File: config.mk
export PLATFORM = ihp-sg13g2
export DESIGN_NAME = mac_array_ctrl
export DESIGN_NICKNAME = d
export VERILOG_FILES = /design/src/rtl/mac_pkg.sv /design/src/rtl/mac_ctrl_cnt.sv /design/src/rtl/mac_array_ctrl.sv
export SDC_FILE = /design/constraint.sdc
export NUM_CORES = 1
export LEC_CHECK = 0
export BUFFER_PORTS_ARGS = -buffer_cell sg13g2_buf_2
export CELL_PAD_IN_SITES_DETAIL_PLACEMENT = 1
export CELL_PAD_IN_SITES_GLOBAL_PLACEMENT = 2
export CORE_AREA = 24 24 139 142
export DETAILED_ROUTE_END_ITERATION = 10
export DIE_AREA = 0 0 163 166
export HOLD_SLACK_MARGIN = 0.1
export PLACE_DENSITY = 0.92
export SYNTH_ARGS = -nofsm -noshare
export SYNTH_HDL_FRONTEND = slang
export SYNTH_SLANG_ARGS = --single-unit
File: constraint.sdc
create_clock -name CLK -period 3.26 [get_ports CLK]
set_clock_uncertainty 0.15 [all_clocks]
set_input_delay 0.163 -clock CLK [delete_from_list [all_inputs] [get_ports CLK]]
set_output_delay 0.163 -clock CLK [all_outputs]
set_load 0.005 [all_outputs]
File: src/rtl/mac_pkg.sv
`default_nettype none
// +------------------------------------------------------------------+
// | mac_pkg: shared state type, defaults and row-mask helper          |
// | Rev 1.0                                                           |
// +------------------------------------------------------------------+
package mac_pkg;

  localparam int DIM_DEF = 5;
  localparam int TW_DEF  = 8;

  typedef enum logic [4:0] {
    IDLE   = 5'b00001,
    LOAD_W = 5'b00010,
    STREAM = 5'b00100,
    DRAIN  = 5'b01000,
    DONE   = 5'b10000
  } state_t;

  // Top n bits of a dim-wide vector set; rows are numbered MSB-first.
  function automatic logic [31:0] row_mask(input logic [2:0] n, input int dim);
    logic [31:0] m;
    m = '0;
    for (int i = 0; i < 32; i++) begin
      if ((i < dim) && (i >= dim - int'(n))) m[i] = 1'b1;
    end
    return m;
  endfunction

endpackage
`default_nettype wire

File: src/rtl/mac_ctrl_cnt.sv
`default_nettype none
// +------------------------------------------------------------------+
// | mac_ctrl_cnt: loadable down-counter, saturates at 0, tc when 0    |
// | Rev 1.0                                                           |
// +------------------------------------------------------------------+
module mac_ctrl_cnt #(
  parameter int W = 8
) (
  input  logic         CLK,
  input  logic         RSTN,
  input  logic         load_i,
  input  logic [W-1:0] load_val_i,
  input  logic         dec_i,
  output logic [W-1:0] cnt_o,
  output logic         tc_o
);

  logic [W-1:0] r_cnt;

  always_ff @(posedge CLK or negedge RSTN) begin
    if (!RSTN) begin
      r_cnt <= '0;
    end else if (load_i) begin
      r_cnt <= load_val_i;
    end else if (dec_i && (r_cnt != '0)) begin
      r_cnt <= r_cnt - W'(1);
    end
  end

  assign cnt_o = r_cnt;
  assign tc_o  = (r_cnt == '0);

endmodule
`default_nettype wire

File: src/rtl/mac_array_ctrl.sv
`default_nettype none
// +------------------------------------------------------------------+
// | mac_array_ctrl: weight-load / stream / drain sequencer for a      |
// | DIM x DIM MAC array. Optional MAC_CTRL_PERF_CNT_EN adds cyc_cnt_o.|
// | Rev 1.0                                                           |
// +------------------------------------------------------------------+
module mac_array_ctrl
  import mac_pkg::*;
#(
  parameter int DIM = DIM_DEF,
  parameter int TW  = TW_DEF
) (
  input  logic           CLK,
  input  logic           RSTN,
  input  logic           start_i,
  input  logic [2:0]     n_i,
  input  logic [TW-1:0]  t_i,
  input  logic           abort_i,
  output logic           enW_o,
  output logic           enI_o,
  output logic [DIM-1:0] vertical_en_o,
  output logic [2:0]     w_addr_o,
  output logic [TW-1:0]  in_addr_o,
  output logic           val_o,
  output logic           busy_o,
  output logic           done_o,
  output logic           err_o
`ifdef MAC_CTRL_PERF_CNT_EN
  ,
  output logic [31:0]    cyc_cnt_o
`endif
);

  localparam int CW = $clog2((1 << TW) + 2 * DIM + 8);

  state_t        r_state;
  state_t        w_next;
  logic [2:0]    r_n;
  logic [TW-1:0] r_t;
  logic          r_err;
  logic          w_legal;
  logic          w_start_ok;
  logic [2:0]    w_wcnt;
  logic          w_wtc;
  logic [TW-1:0] w_scnt;
  logic          w_stc;
  logic [CW-1:0] w_dcnt;
  logic          w_dtc;
  logic [CW-1:0] w_lat;

  assign w_legal    = (n_i != 3'd0) && (32'(n_i) <= 32'(DIM)) && (t_i != '0);
  assign w_start_ok = (r_state == IDLE) && start_i && !abort_i && w_legal;
  assign w_lat      = CW'(r_n) + CW'(DIM) - CW'(1);

  mac_ctrl_cnt #(.W(3)) u_wcnt (
    .CLK        (CLK),
    .RSTN       (RSTN),
    .load_i     (w_start_ok),
    .load_val_i (n_i - 3'd1),
    .dec_i      (r_state == LOAD_W),
    .cnt_o      (w_wcnt),
    .tc_o       (w_wtc)
  );

  mac_ctrl_cnt #(.W(TW)) u_scnt (
    .CLK        (CLK),
    .RSTN       (RSTN),
    .load_i     ((r_state == LOAD_W) && w_wtc),
    .load_val_i (r_t - TW'(1)),
    .dec_i      (r_state == STREAM),
    .cnt_o      (w_scnt),
    .tc_o       (w_stc)
  );

  mac_ctrl_cnt #(.W(CW)) u_dcnt (
    .CLK        (CLK),
    .RSTN       (RSTN),
    .load_i     ((r_state == STREAM) && w_stc),
    .load_val_i (w_lat - CW'(1)),
    .dec_i      (r_state == DRAIN),
    .cnt_o      (w_dcnt),
    .tc_o       (w_dtc)
  );

  always_ff @(posedge CLK or negedge RSTN) begin
    if (!RSTN) begin
      r_state <= IDLE;
      r_n     <= '0;
      r_t     <= '0;
      r_err   <= 1'b0;
    end else begin
      r_state <= w_next;
      r_err   <= (r_state == IDLE) && start_i && !abort_i && !w_legal;
      if (w_start_ok) begin
        r_n <= n_i;
        r_t <= t_i;
      end
    end
  end

  // val_o is the stream window delayed by LAT, expressed through the
  // remaining counts so no separate elapsed-cycle counter is needed.
  always_comb begin
    w_next        = r_state;
    enW_o         = 1'b0;
    enI_o         = 1'b0;
    w_addr_o      = '0;
    in_addr_o     = '0;
    val_o         = 1'b0;
    busy_o        = 1'b1;
    done_o        = 1'b0;
    vertical_en_o = DIM'(row_mask(r_n, DIM));
    case (r_state)
      IDLE: begin
        busy_o        = 1'b0;
        vertical_en_o = '0;
        if (w_start_ok) w_next = LOAD_W;
      end
      LOAD_W: begin
        enW_o    = 1'b1;
        w_addr_o = w_wcnt;
        if (w_wtc) w_next = STREAM;
      end
      STREAM: begin
        enI_o     = 1'b1;
        in_addr_o = r_t - TW'(1) - w_scnt;
        val_o     = (CW'(w_scnt) + w_lat) < CW'(r_t);
        if (w_stc) w_next = DRAIN;
      end
      DRAIN: begin
        val_o = w_dcnt < CW'(r_t);
        if (w_dtc) w_next = DONE;
      end
      DONE: begin
        done_o = 1'b1;
        w_next = IDLE;
      end
      default: begin
        busy_o        = 1'b0;
        vertical_en_o = '0;
        w_next        = IDLE;
      end
    endcase
    if (abort_i && (r_state != IDLE)) w_next = IDLE;
  end

  assign err_o = r_err;

`ifdef MAC_CTRL_PERF_CNT_EN
  logic [31:0] r_job;
  logic [31:0] r_cyc;

  always_ff @(posedge CLK or negedge RSTN) begin
    if (!RSTN) begin
      r_job <= '0;
      r_cyc <= '0;
    end else begin
      r_job <= (r_state == IDLE) ? 32'd0 : r_job + 32'd1;
      if (r_state == DONE) r_cyc <= r_job + 32'd1;
    end
  end

  assign cyc_cnt_o = r_cyc;
`endif

endmodule
`default_nettype wire

# Word level (Yosys, flattened, before mapping)
# Cells that the tools add are included.
dict set report totals {
  memories 0
  ramBits 0
  mem_bits_ro 0
  output_inout_bits 22
  input_bits 15
  word_cells 88
  regBits 37
  latchBits 0
}
dict set report op_classes {
  shift 0
  bitwise 0
  order_cmp 8
  muxes 25
  n_div 0
  reduce_logical 27
  multipliers 0
  add_sub_neg 11
  n_eq_ne 10
}
# op count
set ops {}
lappend ops {{3-bit by 32-bit greater-or-equal comparator with 1-bit output (first input constant)} 2}
lappend ops {{1-bit by 32-bit greater-or-equal comparator with 1-bit output (first input constant)} 1}
lappend ops {{2-bit by 32-bit greater-or-equal comparator with 1-bit output (first input constant)} 1}
lappend ops {{4-bit by 32-bit greater-or-equal comparator with 1-bit output (first input constant)} 1}
lappend ops {{5-bit two-way mux} 6}
lappend ops {{8-bit two-way mux} 3}
lappend ops {{5-bit one-hot mux with 4 select lines} 1}
lappend ops {{9-bit by 8-bit less-than comparator with 1-bit output} 2}
lappend ops {{9-bit two-way mux} 2}
lappend ops {{8-bit nonzero test} 2}
lappend ops {{8-bit by 1-bit subtractor with 8-bit output (second input constant)} 2}
lappend ops {{1-bit logical AND} 12}
lappend ops {{8-bit by 9-bit adder with 9-bit output} 1}
lappend ops {{9-bit logical NOT} 1}
lappend ops {{1-bit two-way mux} 9}
lappend ops {{3-bit two-way mux} 3}
lappend ops {{3-bit inequality test (second input constant)} 3}
lappend ops {{9-bit nonzero test} 1}
lappend ops {{9-bit by 1-bit subtractor with 9-bit output (second input constant)} 1}
lappend ops {{8-bit logical NOT} 1}
lappend ops {{8-bit subtractor} 1}
lappend ops {{2-bit nonzero test} 3}
lappend ops {{3-bit nonzero test} 2}
lappend ops {{3-bit by 1-bit subtractor with 3-bit output (second input constant)} 2}
lappend ops {{17 further kinds} 18}

# Depth between registers and ports, before layout
# Gate-level depths: netlist of the first run.
dict set report depth {
  ltp_word 7
  ltp_mapped 11
  ltp_nobuf 9
}

# Hierarchy
# Synthesis of the first run repeated with hierarchy kept, for this count alone.
dict set report hier_totals {
  hier_cells 423
  hier_area_um2 5647.6
}
# mod seq_area_each_um2 area_per_inst_um2 cells_each n_inst
set by_module_without_submodules {}
lappend by_module_without_submodules {mac_array_ctrl 832.8 3550.6 293 1}
lappend by_module_without_submodules {{mac_ctrl_cnt at u_dcnt} 440.9 956.0 61 1}
lappend by_module_without_submodules {{mac_ctrl_cnt at u_scnt} 391.9 845.4 52 1}
lappend by_module_without_submodules {{mac_ctrl_cnt at u_wcnt} 147.0 295.7 17 1}

# Least setup slack after synthesis of the first run
# Ideal clock, no wire load.
dict set report synth_path {
  kind {register -> output}
  start {register u_scnt.r_cnt[0] (netlist: u_scnt.cnt_o[0])}
  end {output val_o}
  n_path_buf 1
  t_arrival_ns 1.238
  stages_incl_launch_ff 10
  slack_ns 1.709
  required_ns 2.947
  path_cell_list {dfrbpq_1 > buf_8 > nand4_1 > and4_1 > o21ai_1 > nand3_1 > a22oi_1 > nand3_1 > o21ai_1 > nor3_1}
}
dict set report synth_between {
  elab_chain_cells 3
}
# element line
set synth_lines {}
lappend synth_lines {{from (decl)} mac_ctrl_cnt.sv:18} ;# logic [W-1:0] r_cnt;
lappend synth_lines {{from (signal assigned)} mac_ctrl_cnt.sv:24} ;# r_cnt <= load_val_i;
lappend synth_lines {{from (signal assigned)} mac_ctrl_cnt.sv:26} ;# r_cnt <= r_cnt - W'(1);
lappend synth_lines {{8-bit by 9-bit adder with 9-bit output} mac_array_ctrl.sv:127} ;# val_o = (CW'(w_scnt) + w_lat) < CW'(r_t);
lappend synth_lines {{9-bit by 8-bit less-than comparator with 1-bit output} mac_array_ctrl.sv:127}
lappend synth_lines {{1-bit one-hot mux with 2 select lines} mac_array_ctrl.sv:113} ;# case (r_state)
lappend synth_lines {{to (decl)} mac_array_ctrl.sv:24} ;# output logic val_o,
# Every way passes these cells.

# Worst setup path in the final report of the first run
dict set report layout_path {
  start {register u_scnt.r_cnt[1] (netlist: u_scnt.cnt_o[1])}
  end {output val_o}
}
# Same word-level chain as after synthesis.

==> results.md, run 1 <==
* Via count of the first global-routing pass at 2977
* WP data required at 2.95 ns
* Core area at 13000 um^2
* Worst-skew pair later-pin latency at 0.24 ns
* H-tree depth at 3
* Std-Cell Rows at 30
* Most common cell after layout, fill and taps aside: o21ai_1
* CP Class: flop to primary output
* Tap cells at 0
* Status: complete, no violations
* Clk slew on worst S/H paths at 0.04 ns
* Metal2 wire length at 6460 um
* Via-per-instance ratio at 6.35
* Hold violation total from the final report at 0
* Bufs on Longest Clock Path at 2
* Fin Setup TNS at 0 ns
* Share of cells above drive strength 1 at 0.113
* Worst Hold Class: flop to flop
* Netlist cell types at 33
* Yosys top cell by area: dfrbpq_1
* Die ar. at 27100 um^2
* Overflow after GRT at 0
* Commonest non-fill, non-tap cells in the layout: o21ai_1 (41), dfrbpq_1 (37), buf_2 (36)
* Largest net degree at the start of global routing at 9
* # resized after CTS at 0
* Initial Util at 0.397
* TritonCTS clock tree: done
* RSZ-0062 raised after global routing: no
* Synth-to-Final Area Change at 12.7%
* Setup repair bufs after CTS at 0
* Post-DP HPWL at 9600 um
* # clock sinks at 37
* Critical path capture point: val_o
* Antenna-violating nets left at 0
* FF+latch count, synth at 37
* Layout net count at 458
* Final wirelength at 12100 um
* Leak pwr at 434 nW
* Mapped Nets at 394
* Reg2reg start: r_state[1]$_DFFE_PN0P_
* Pwr dens at 232 nW/um^2
* Critical Path Start: u_scnt.cnt_o[1]$_DFFE_PN0P_
* Reg2reg end: u_scnt.cnt_o[5]$_DFFE_PN0P_
* Crit path time final at 2.35 ns
* Number of max-fanout violations in the final report at 0
* Top-level port count at 37
* Final Max Slew Viols at 0
* Via Count at 2818
* Seq/Total Area, Yosys at 0.351
* Max cap viols at 0
* DIE WIDTH at 163 um
* Crit path launch type: flop
* # DRC at 0
* VDD IR-drop max at 2030 uV
* Synth warn at 1
* I/O Buffers at 36
* Yosys top cell area share at 0.351
* Max transition margin at 0.794
* Mean Syn Cell Area at 13.6 um^2
* Post-synthesis cell count at 379
* First-pass GRT wire length at 19000 um
* Initial antenna violation count at 0
* Die height at 166 um
* Worst-Margin Slew at 0.516 ns
* Crit share post-route at 0.719
* Antenna fix cells at 0
* Pre-antenna DRT Iters at 4
* Overall power at 1.35 mW
* WL/cell at 27.3 um
* Root buf cell: buf_4
* Critical path fanouts, max at 8
* Num CTS Buffers at 9
* Post-Syn Area at 5160 um^2
* Metal3 WL at 5440 um
* Initial DRC Count at 137
* Critical Path End Type: primary output
* Routed wl Metal4 at 211 um
* GR Util All Layers at 0.0612
* Area contributors post-synth: dfrbpq_1 (35%), o21ai_1 (7.2%), xnor2_1 (5.9%)
* Fill count at 955
* FF-to-FF setup slack at 1.38 ns
* Multi-input logic area at 2980 um^2
* Routability cong. at 0.517
* Final Setup Violations at 0
* Max Freq at 426 MHz
* Critical Path AT at 2.03 ns
* Reg2reg path depth at 9
* FF+latch area at 1810 um^2
## where the power goes
group | internal, mW | total [mW] | switching [mW]
sequential | 0.691 | 0.750 | 0.0594
combinational | 0.165 | 0.379 | 0.214
clock | 0.104 | 0.220 | 0.116
## cell type report
cell class | count | share of cell area
clock inverter | 3 | 0.00281
timing repair buffer | 73 | 0.124
multi-input combinational | 294 | 0.513
sequential | 37 | 0.312
inverter | 28 | 0.0262
clock buffer | 9 | 0.0225
## how the worst min path moves through the flow
stage	start	end	depth (start not counted)
2_1_floorplan	abort_i	r_state[2]$_DFFE_PN0P_	1
4_1_cts	u_dcnt.cnt_o[8]$_DFFE_PN0P_	u_dcnt.cnt_o[8]$_DFFE_PN0P_	2
3_5_place_dp	u_dcnt.cnt_o[8]$_DFFE_PN0P_	u_dcnt.cnt_o[8]$_DFFE_PN0P_	2
5_1_grt	u_dcnt.cnt_o[8]$_DFFE_PN0P_	u_dcnt.cnt_o[8]$_DFFE_PN0P_	2
3_3_place_gp	u_dcnt.cnt_o[8]$_DFFE_PN0P_	u_dcnt.cnt_o[8]$_DFFE_PN0P_	2
6_report	u_dcnt.cnt_o[8]$_DFFE_PN0P_	u_dcnt.cnt_o[8]$_DFFE_PN0P_	2
## synthesized netlist by cell type
cell type	instances
or2_1	5
nand3b_1	2
nor4_1	6
or4_1	2
inv_1	28
nor2_2	2
nand2_1	28
and3_1	3
a21o_1	7
buf_8	3
a21oi_1	22
a221oi_1	8
o21ai_1	41
nor2b_1	14
or3_2	1
buf_1	12
dfrbpq_1	37
xor2_1	5
xnor2_1	21
nor3_1	20
buf_2	3
nand2b_1	19
nor3_2	1
mux2_1	12
a22oi_1	5
nand3_1	15
or3_1	4
nor2_1	34
and2_1	11
nor4_2	1
and4_1	2
nand4_1	3
buf_4	2
## flip-flops by register name, summed over array words and instances, names as in the netlist
register and flops:
err_o 1, r_n 3, r_state 5, r_t 8, u_dcnt.cnt_o 9, u_scnt.cnt_o 8, u_wcnt.cnt_o 3
## metal layers
metal	up-vias	global-route usage	share of wire
Metal1	1456	-	-
Metal2	1315	0.149	0.53
Metal3	45	0.100	0.45
Metal4	2	0	0.017
Metal5	-	0	0.00058
## logic make-up (layout without fill, tap and decap cells)
| logic type | Yosys count | count (layout) | share of synthesized area |
|---|---|---|---|
| simple gates | 173 | 173 | 0.302 |
| compound gates | 83 | 83 | 0.161 |
| buf+inv | 48 | 113 | 0.0710 |
| flops | 37 | 37 | 0.351 |
| xor+xnor | 26 | 26 | 0.0731 |
| mux | 12 | 12 | 0.0422 |
## timing repair
item | 4_1_cts | 5_1_grt
setup endpoints to repair | 0 | 0
hold buffers | 14 | 0
endpoints found under the hold margin | 24 | 0
## per-stage QoR
stage	setup slack (ns)	utilization	instance area, um^2	instances	hold slack [ns]
6_report	0.914	0.447	5820	444	0.157
5_1_grt	0.675	0.447	5820	444	0.171
4_1_cts	0.918	0.447	5820	444	0.158
3_5_place_dp	1.18	0.418	5440	418	0.145
3_3_place_gp	1.24	0.418	5440	418	0.138
2_1_floorplan	1.71	-	5160	379	0.0657
## critical path, cell delays in order (launching register included)
cell	delay (ns)
dfrbpq_1	0.24
buf_1	0.20
nand4_1	0.12
and4_1	0.14
o21ai_1	0.37
nand3_1	0.16
a22oi_1	0.21
nand3_1	0.13
o21ai_1	0.11
nor3_1	0.05
buf_2	0.08
(Power assumes the default switching activity.)
==> inputs of run 2 (changes only) <==
--- a/config.mk
+++ b/config.mk
@@ -8,11 +8,11 @@
 export BUFFER_PORTS_ARGS = -buffer_cell sg13g2_buf_2
 export CELL_PAD_IN_SITES_DETAIL_PLACEMENT = 1
 export CELL_PAD_IN_SITES_GLOBAL_PLACEMENT = 2
-export CORE_AREA = 24 24 139 142
+export CORE_AREA = 24 24 149 152
 export DETAILED_ROUTE_END_ITERATION = 10
-export DIE_AREA = 0 0 163 166
+export DIE_AREA = 0 0 173 176
 export HOLD_SLACK_MARGIN = 0.1
-export PLACE_DENSITY = 0.92
+export PLACE_DENSITY = 0.84
 export SYNTH_ARGS = -nofsm -noshare
 export SYNTH_HDL_FRONTEND = slang
 export SYNTH_SLANG_ARGS = --single-unit
==> constraint.sdc (replaced) <==
create_clock -name CLK -period 2 [get_ports CLK]
set_clock_uncertainty 0.15 [all_clocks]
set_input_delay 0.1 -clock CLK [delete_from_list [all_inputs] [get_ports CLK]]
set_output_delay 0.1 -clock CLK [all_outputs]
set_load 0.005 [all_outputs]
==> run 2 against run 1 <==
Net effect: final area grew 6.1%; critical path depth is the same; final cell count grew 7.4%; first-iteration DRC count shrank 15%; critical path type unchanged; largest cell class unchanged; highest routed layer is now Metal4.
==> results.md, run 2 (same netlist as run 1, synthesis figures left out) <==
* Final wirelength at 12700 um (was 12100 um)
* Final Cell Area at 6170 um^2 (was 5820 um^2)
* Post-DP HPWL at 9710 um (was 9600 um)
* Pre-antenna DRT Iters at 4 (unchanged)
* Routability cong. at 0.505 (was 0.517)
* Antenna-violating nets left at 0 (unchanged)
* Initial DRC Count at 117 (was 137)
* Via-per-instance ratio at 6.02 (was 6.35)
* Tap cells at 0 (unchanged)
* Flop pwr share at 0.545 (was 0.556)
* Largest net degree at the start of global routing at 9 (unchanged)
* Final Setup Violations at 0 (unchanged)
* First-pass GRT wire length at 20200 um (was 19000 um)
* Worst-Margin Slew at 0.319 ns (was 0.516 ns)
* Pwr dens at 366 nW/um^2 (was 232 nW/um^2)
* Crit path time final at 1.89 ns
* Max cap viols at 0 (unchanged)
* Hold violation total from the final report at 0 (unchanged)
* DIE WIDTH at 173 um (was 163 um)
* H-tree depth at 3 (unchanged)
* Overflow after GRT at 0 (unchanged)
* Antenna fix cells at 0 (unchanged)
* Worst-skew pair later-pin latency at 0.24 ns (about the same)
* Comb pwr share at 0.297 (was 0.281)
* Crit path launch type: flop (unchanged)
* Psw at 0.653 mW (was 0.389 mW)
* Post-layout util at 0.397 (was 0.447)
* Via count of the first global-routing pass at 3101 (was 2977)
* Max Freq at 528 MHz
* Number of max-fanout violations in the final report at 0 (unchanged)
* Die ar. at 30400 um^2 (was 27100 um^2)
* Initial Util at 0.332 (was 0.397)
* Cell-internal power at 1.61 mW (was 0.959 mW)
* Final Max Slew Viols at 0 (unchanged)
* Clk slew on worst S/H paths at 0.05 ns (was 0.04 ns)
* Root buf cell: buf_4 (unchanged)
* Critical path fanouts, max at 8 (unchanged)
* Switch share at 0.289 (was 0.288)
* TritonCTS clock tree: done (unchanged)
* Critical Path AT at 1.64 ns (was 2.03 ns)
* Share of cells above drive strength 1 at 0.170 (was 0.113)
* Top-level port count at 37 (unchanged)
* Num CTS Buffers at 9 (unchanged)
* Critical Path End Type: primary output (unchanged)
* Overall power at 2.26 mW (was 1.35 mW)
* Die height at 176 um (was 166 um)
* Initial antenna violation count at 0 (unchanged)
* Fin Setup TNS at 0 ns (unchanged)
* Most common cell after layout, fill and taps aside: buf_2 (was o21ai_1)
* Crit share post-route at 0.947
* Core area at 15600 um^2 (was 13000 um^2)
* Std-Cell Rows at 33 (was 30)
* I/O Buffers at 36 (unchanged)
* Leak pwr at 570 nW (was 434 nW)
* WL/cell at 26.7 um (was 27.3 um)
* Bufs on Longest Clock Path at 2 (unchanged)
* VDD IR-drop max at 4870 uV (was 2030 uV)
* Max FFs per register at 9 (unchanged)
* Synth-to-Final Area Change at 19.6% (was 12.7%)
* # DRC at 0 (unchanged)
* Status: complete, no violations (unchanged)
* Layout net count at 491 (was 458)
* Dpl cell area at 5520 um^2 (was 5440 um^2)
* Via Count at 2870 (was 2818)
* Commonest non-fill, non-tap cells in the layout: buf_2 (46), buf_1 (43), o21ai_1 (41) (was o21ai_1 (41), dfrbpq_1 (37), buf_2 (36))
* GR Util All Layers at 0.0569 (was 0.0612)
* Max transition margin at 0.873 (was 0.794)
* CP Class: flop to primary output (unchanged)
* Clock network fraction of total power at 0.158 (was 0.163)
* # clock sinks at 37 (unchanged)
* WP data required at 1.75 ns (was 2.95 ns)
* Worst Hold Class: flop to flop (unchanged)
run 2: changes by cell type in the layout (fill, tap and decap cells not counted), sizes merged:
| cell | change |
|---|---|
| buf | +32 |
| dlygate4sd3 | +1 |
run 2: power by group through the flow:
stage	combinational, mW	sequential (mW)	clock [mW]
2_1_floorplan	0.502	1.18	0
3_3_place_gp	0.596	1.23	0
3_5_place_dp	0.606	1.23	0
4_1_cts	0.631	1.22	0.366
5_1_grt	0.746	1.25	0.395
6_report	0.672	1.23	0.357
run 2: metrics by stage:
step / hold WS (ns) / cells / setup WS [ns]
after floorplan: 0.00272 / 379 / 0.512
after global placement: 0.124 / 429 / 0.215
after detailed placement: 0.136 / 429 / 0.199
after CTS: 0.156 / 461 / 0.0157
after global routing: 0.190 / 477 / -0.0173
final: 0.169 / 477 / 0.106
run 2: layer usage:
layer   up-vias  wire, um  GRT usage
Metal1     1524         -          -
Metal2     1323      6750      0.136
Metal3       23      5870     0.0964
Metal4        0       105          0
Metal5        -         0          0
run 2: area by class of cell:
| class | count | area (um^2) |
|---|---|---|
| clock buffer | 9 | 131 |
| sequential | 37 | 1830 |
| inverter | 28 | 156 |
| multi-input combinational | 294 | 3040 |
| clock inverter | 3 | 16.3 |
| fill | 1167 | 9390 |
| timing repair buffer | 106 | 1000 |
run 2: worst max-delay path, stage by stage (launching register included):
cell and delay [ns]:
dfrbpq_2 0.22, buf_4 0.12, nand4_1 0.10, and4_1 0.13, o21ai_1 0.18, buf_2 0.13, a21oi_1 0.08, nor4_2 0.13
a21oi_1 0.10, nor3_1 0.12, buf_2 0.10
run 2: final timing paths:
kind	startpoint	endpoint	slack, ns	cells past startpoint
worst max-delay path	u_scnt.cnt_o[0]$_DFFE_PN0P_	val_o	0.11	10
worst min-delay path	u_dcnt.cnt_o[8]$_DFFE_PN0P_	u_dcnt.cnt_o[8]$_DFFE_PN0P_	0.17	2
worst max register to register	u_scnt.cnt_o[1]$_DFFE_PN0P_	u_scnt.cnt_o[1]$_DFFE_PN0P_	0.24	10
worst min register to register	u_dcnt.cnt_o[8]$_DFFE_PN0P_	u_dcnt.cnt_o[8]$_DFFE_PN0P_	0.17	2
max in group asynchronous	RSTN	r_n[0]$_DFFE_PN0P_	0.89	4
min in group asynchronous	RSTN	u_dcnt.cnt_o[8]$_DFFE_PN0P_	0.31	2
run 2: repair_timing:
action                                 4_1_cts  5_1_grt
setup endpoints to repair                    2        3
hold buffers                                15        0
setup buffers                                5       16
pin swaps                                    3       12
endpoints found under the hold margin       25        0
resized for setup                            1       26
==> inputs of run 3 (changes only) <==
--- a/config.mk
+++ b/config.mk
@@ -12,7 +12,7 @@
 export DETAILED_ROUTE_END_ITERATION = 10
 export DIE_AREA = 0 0 173 176
 export HOLD_SLACK_MARGIN = 0.1
-export PLACE_DENSITY = 0.84
+export PLACE_DENSITY = 0.77
 export SYNTH_ARGS = -nofsm -noshare
 export SYNTH_HDL_FRONTEND = slang
 export SYNTH_SLANG_ARGS = --single-unit
==> run 3 against run 2 <==
Net effect: register-to-register slack hardly changed; maximum frequency down 0.81%; via count is 2.4% higher; combinational power is 6.3% higher; global-route usage shrank 0.19 points; setup slack worse by 0.016 ns; clock power grew 1%; first-iteration DRC count grew 3.4%; critical endpoint is now in_addr_o[7]; largest cell class unchanged.
==> results.md, run 3 (same netlist as run 1, synthesis figures left out) <==
* Root buf cell: buf_4 (unchanged)
* Crit path time final at 1.91 ns (was 1.89 ns)
* Post-layout util at 0.403 (was 0.397)
* Die ar. at 30400 um^2 (unchanged)
* Leak pwr at 566 nW (was 570 nW)
* Bufs on Longest Clock Path at 2 (unchanged)
* Routability cong. at 0.510 (was 0.505)
* Core area at 15600 um^2 (unchanged)
* Hold depth at 2 (unchanged)
* Dpl cell area at 5540 um^2 (was 5520 um^2)
* # DRC at 0 (unchanged)
* Antenna fix cells at 0 (unchanged)
* I/O Buffers at 36 (unchanged)
* CP top delay family: simple AND/OR/NAND/NOR gates (unchanged)
* Final Cell Area at 6270 um^2 (was 6170 um^2)
* Worst Hold Class: flop to flop (unchanged)
* Commonest non-fill, non-tap cells in the layout: buf_1 (60), buf_2 (44), o21ai_1 (41) (was buf_2 (46), buf_1 (43), o21ai_1 (41))
* Clk slew on worst S/H paths at 0.04 ns (was 0.05 ns)
* Final wirelength at 12900 um (was 12700 um)
* Initial Util at 0.332 (unchanged)
* Via count of the first global-routing pass at 2968 (was 3101)
* Post-DP HPWL at 9810 um (was 9710 um)
* WP buf/inv at 1 (was 3)
* Overflow after GRT at 0 (unchanged)
* Final Setup Violations at 0 (unchanged)
* Hold Path End: u_dcnt.cnt_o[8]$_DFFE_PN0P_ (unchanged)
* CP max-delay cell: or3_2 (was dfrbpq_2)
* Worst-Margin Slew at 0.404 ns (was 0.319 ns)
* Crit path launch type: flop (unchanged)
* CP Class: flop to primary output (unchanged)
* Largest net degree at the start of global routing at 9 (unchanged)
* H-tree depth at 3 (unchanged)
* Reg2reg path depth at 8 (was 10)
* WL/cell at 26.3 um (was 26.7 um)
* Crit share post-route at 0.955 (was 0.947)
* Num CTS Buffers at 9 (unchanged)
* Max Freq at 524 MHz (was 528 MHz)
* TritonCTS clock tree: done (unchanged)
* Multi-input logic area at 3050 um^2 (was 3040 um^2)
* Initial DRC Count at 121 (was 117)
* Antenna-violating nets left at 0 (unchanged)
* Initial antenna violation count at 0 (unchanged)
* Max FFs per register at 9 (unchanged)
* FF+latch area at 1830 um^2 (about the same)
* Max transition margin at 0.839 (was 0.873)
* Reg2reg end: u_scnt.cnt_o[1]$_DFFE_PN0P_ (unchanged)
* Most common cell after layout, fill and taps aside: buf_1 (was buf_2)
* Synth-to-Final Area Change at 21.5% (was 19.6%)
* Reg2reg start: u_scnt.cnt_o[3]$_DFFE_PN0P_ (was u_scnt.cnt_o[1]$_DFFE_PN0P_)
* Share of cells above drive strength 1 at 0.165 (was 0.170)
* Fin worst setup slack at 0.0901 ns (was 0.106 ns)
* Worst-skew pair later-pin latency at 0.24 ns (about the same)
* Pwr dens at 368 nW/um^2 (was 366 nW/um^2)
* Max cap viols at 0 (unchanged)
* RSZ-0062 raised after global routing: yes
* Critical Path AT at 1.66 ns (was 1.64 ns)
* WP data required at 1.75 ns (about the same)
* Pre-antenna DRT Iters at 4 (unchanged)
* DIE WIDTH at 173 um (unchanged)
* Number of max-fanout violations in the final report at 0 (unchanged)
* Crit path depth at 9 (was 10)
* Tap cells at 0 (unchanged)
* Critical path fanouts, max at 7 (was 8)
* Critical Path End Type: primary output (unchanged)
* Hold Crit Start: u_dcnt.cnt_o[8]$_DFFE_PN0P_ (unchanged)
* Top-level port count at 37 (unchanged)
* # clock sinks at 37 (unchanged)
* Worst path cell trace: or3_2 -> nor2_2 -> nand3_1 -> nor2_2 -> xnor2_1 -> xor2_1 -> nand3_1 -> a21oi_2 -> buf_2 (was buf_4 -> nand4_1 -> and4_1 -> o21ai_1 -> buf_2 -> a21oi_1 -> nor4_2 -> a21oi_1 -> nor3_1 -> buf_2)
* Via Count at 2940 (was 2870)
* Via-per-instance ratio at 5.99 (was 6.02)
* Std-Cell Rows at 33 (unchanged)
* Status: complete, no violations (unchanged)
* Die height at 176 um (unchanged)
* VDD IR-drop max at 3780 uV (was 4870 uV)
* Final Max Slew Viols at 0 (unchanged)
* Pre-CTS setup slack at 0.119 ns (was 0.199 ns)
* Hold violation total from the final report at 0 (unchanged)
* GR Util All Layers at 0.0550 (was 0.0569)
* Fin Setup TNS at 0 ns (unchanged)
* Fill count at 1159 (was 1167)
* FF-to-FF setup slack at 0.25 ns (was 0.24 ns)
* First-pass GRT wire length at 19500 um (was 20200 um)
* Crit-path max cell delay at 0.23 ns (was 0.22 ns)
* Layout net count at 505 (was 491)
==> run 3: cell count changes in the layout (fill, tap and decap cells not counted), moves of 2 or more <==
cell and delta:
a21oi_1 -2, a21oi_2 +2, buf_1 +17, buf_2 -2
==> run 3: stage by stage <==
step	instances	hold WS, ns	total power, mW
after global routing	491	0.184	2.44
after CTS	461	0.161	2.23
after detailed placement	431	0.116	1.85
after global placement	431	0.115	1.83
after floorplan	379	0.00272	1.68
final	491	0.166	2.31
==> run 3: tightest hold or removal path: stages, from the launching register on <==
cell and delay [ns]:
dfrbpq_1 0.21, inv_1 0.04, nor3_1 0.04
==> run 3: final cells by class <==
type | count | share of cell area
clock inverters | 3 | 0.00260
multi-input cells | 294 | 0.486
flip-flops and latches | 37 | 0.291
repair buffers | 120 | 0.174
clock buffers | 9 | 0.0208
inverters | 28 | 0.0249
==> run 3: power breakdown <==
group / total [mW] / internal [mW] / switching [mW]
combinational: 0.714 / 0.328 / 0.386
clock: 0.361 / 0.170 / 0.191
sequential: 1.23 / 1.13 / 0.0973
total: 2.31 / 1.63 / 0.674
==> run 3: how the worst max path moves through the flow <==
stage / startpoint / to
floorplan: u_scnt.cnt_o[0]$_DFFE_PN0P_ / val_o
global route: r_t[1]$_DFFE_PN0P_ / in_addr_o[7]
CTS: r_t[1]$_DFFE_PN0P_ / in_addr_o[7]
finish: r_t[1]$_DFFE_PN0P_ / in_addr_o[7]
detailed placement: u_scnt.cnt_o[1]$_DFFE_PN0P_ / val_o
global placement: r_t[1]$_DFFE_PN0P_ / in_addr_o[7]
==> run 3: metal layers <==
metal / vias to the layer above / part of all wire / routed length (um) / track usage
Metal4: 4 / 0.0092 / 119 / 0.00175
Metal5: - / 0.0018 / 23 / 0
Metal2: 1356 / 0.54 / 6960 / 0.129
Metal1: 1548 / - / - / -
Metal3: 32 / 0.45 / 5810 / 0.0936
==> run 3: timing repair <==
item,4_1_cts,5_1_grt
setup endpoints to repair,2,3
hold endpoints to repair,23,0
gates resized for setup,1,28
setup buffers,3,30
hold buffers,15,0
pin swaps,2,16
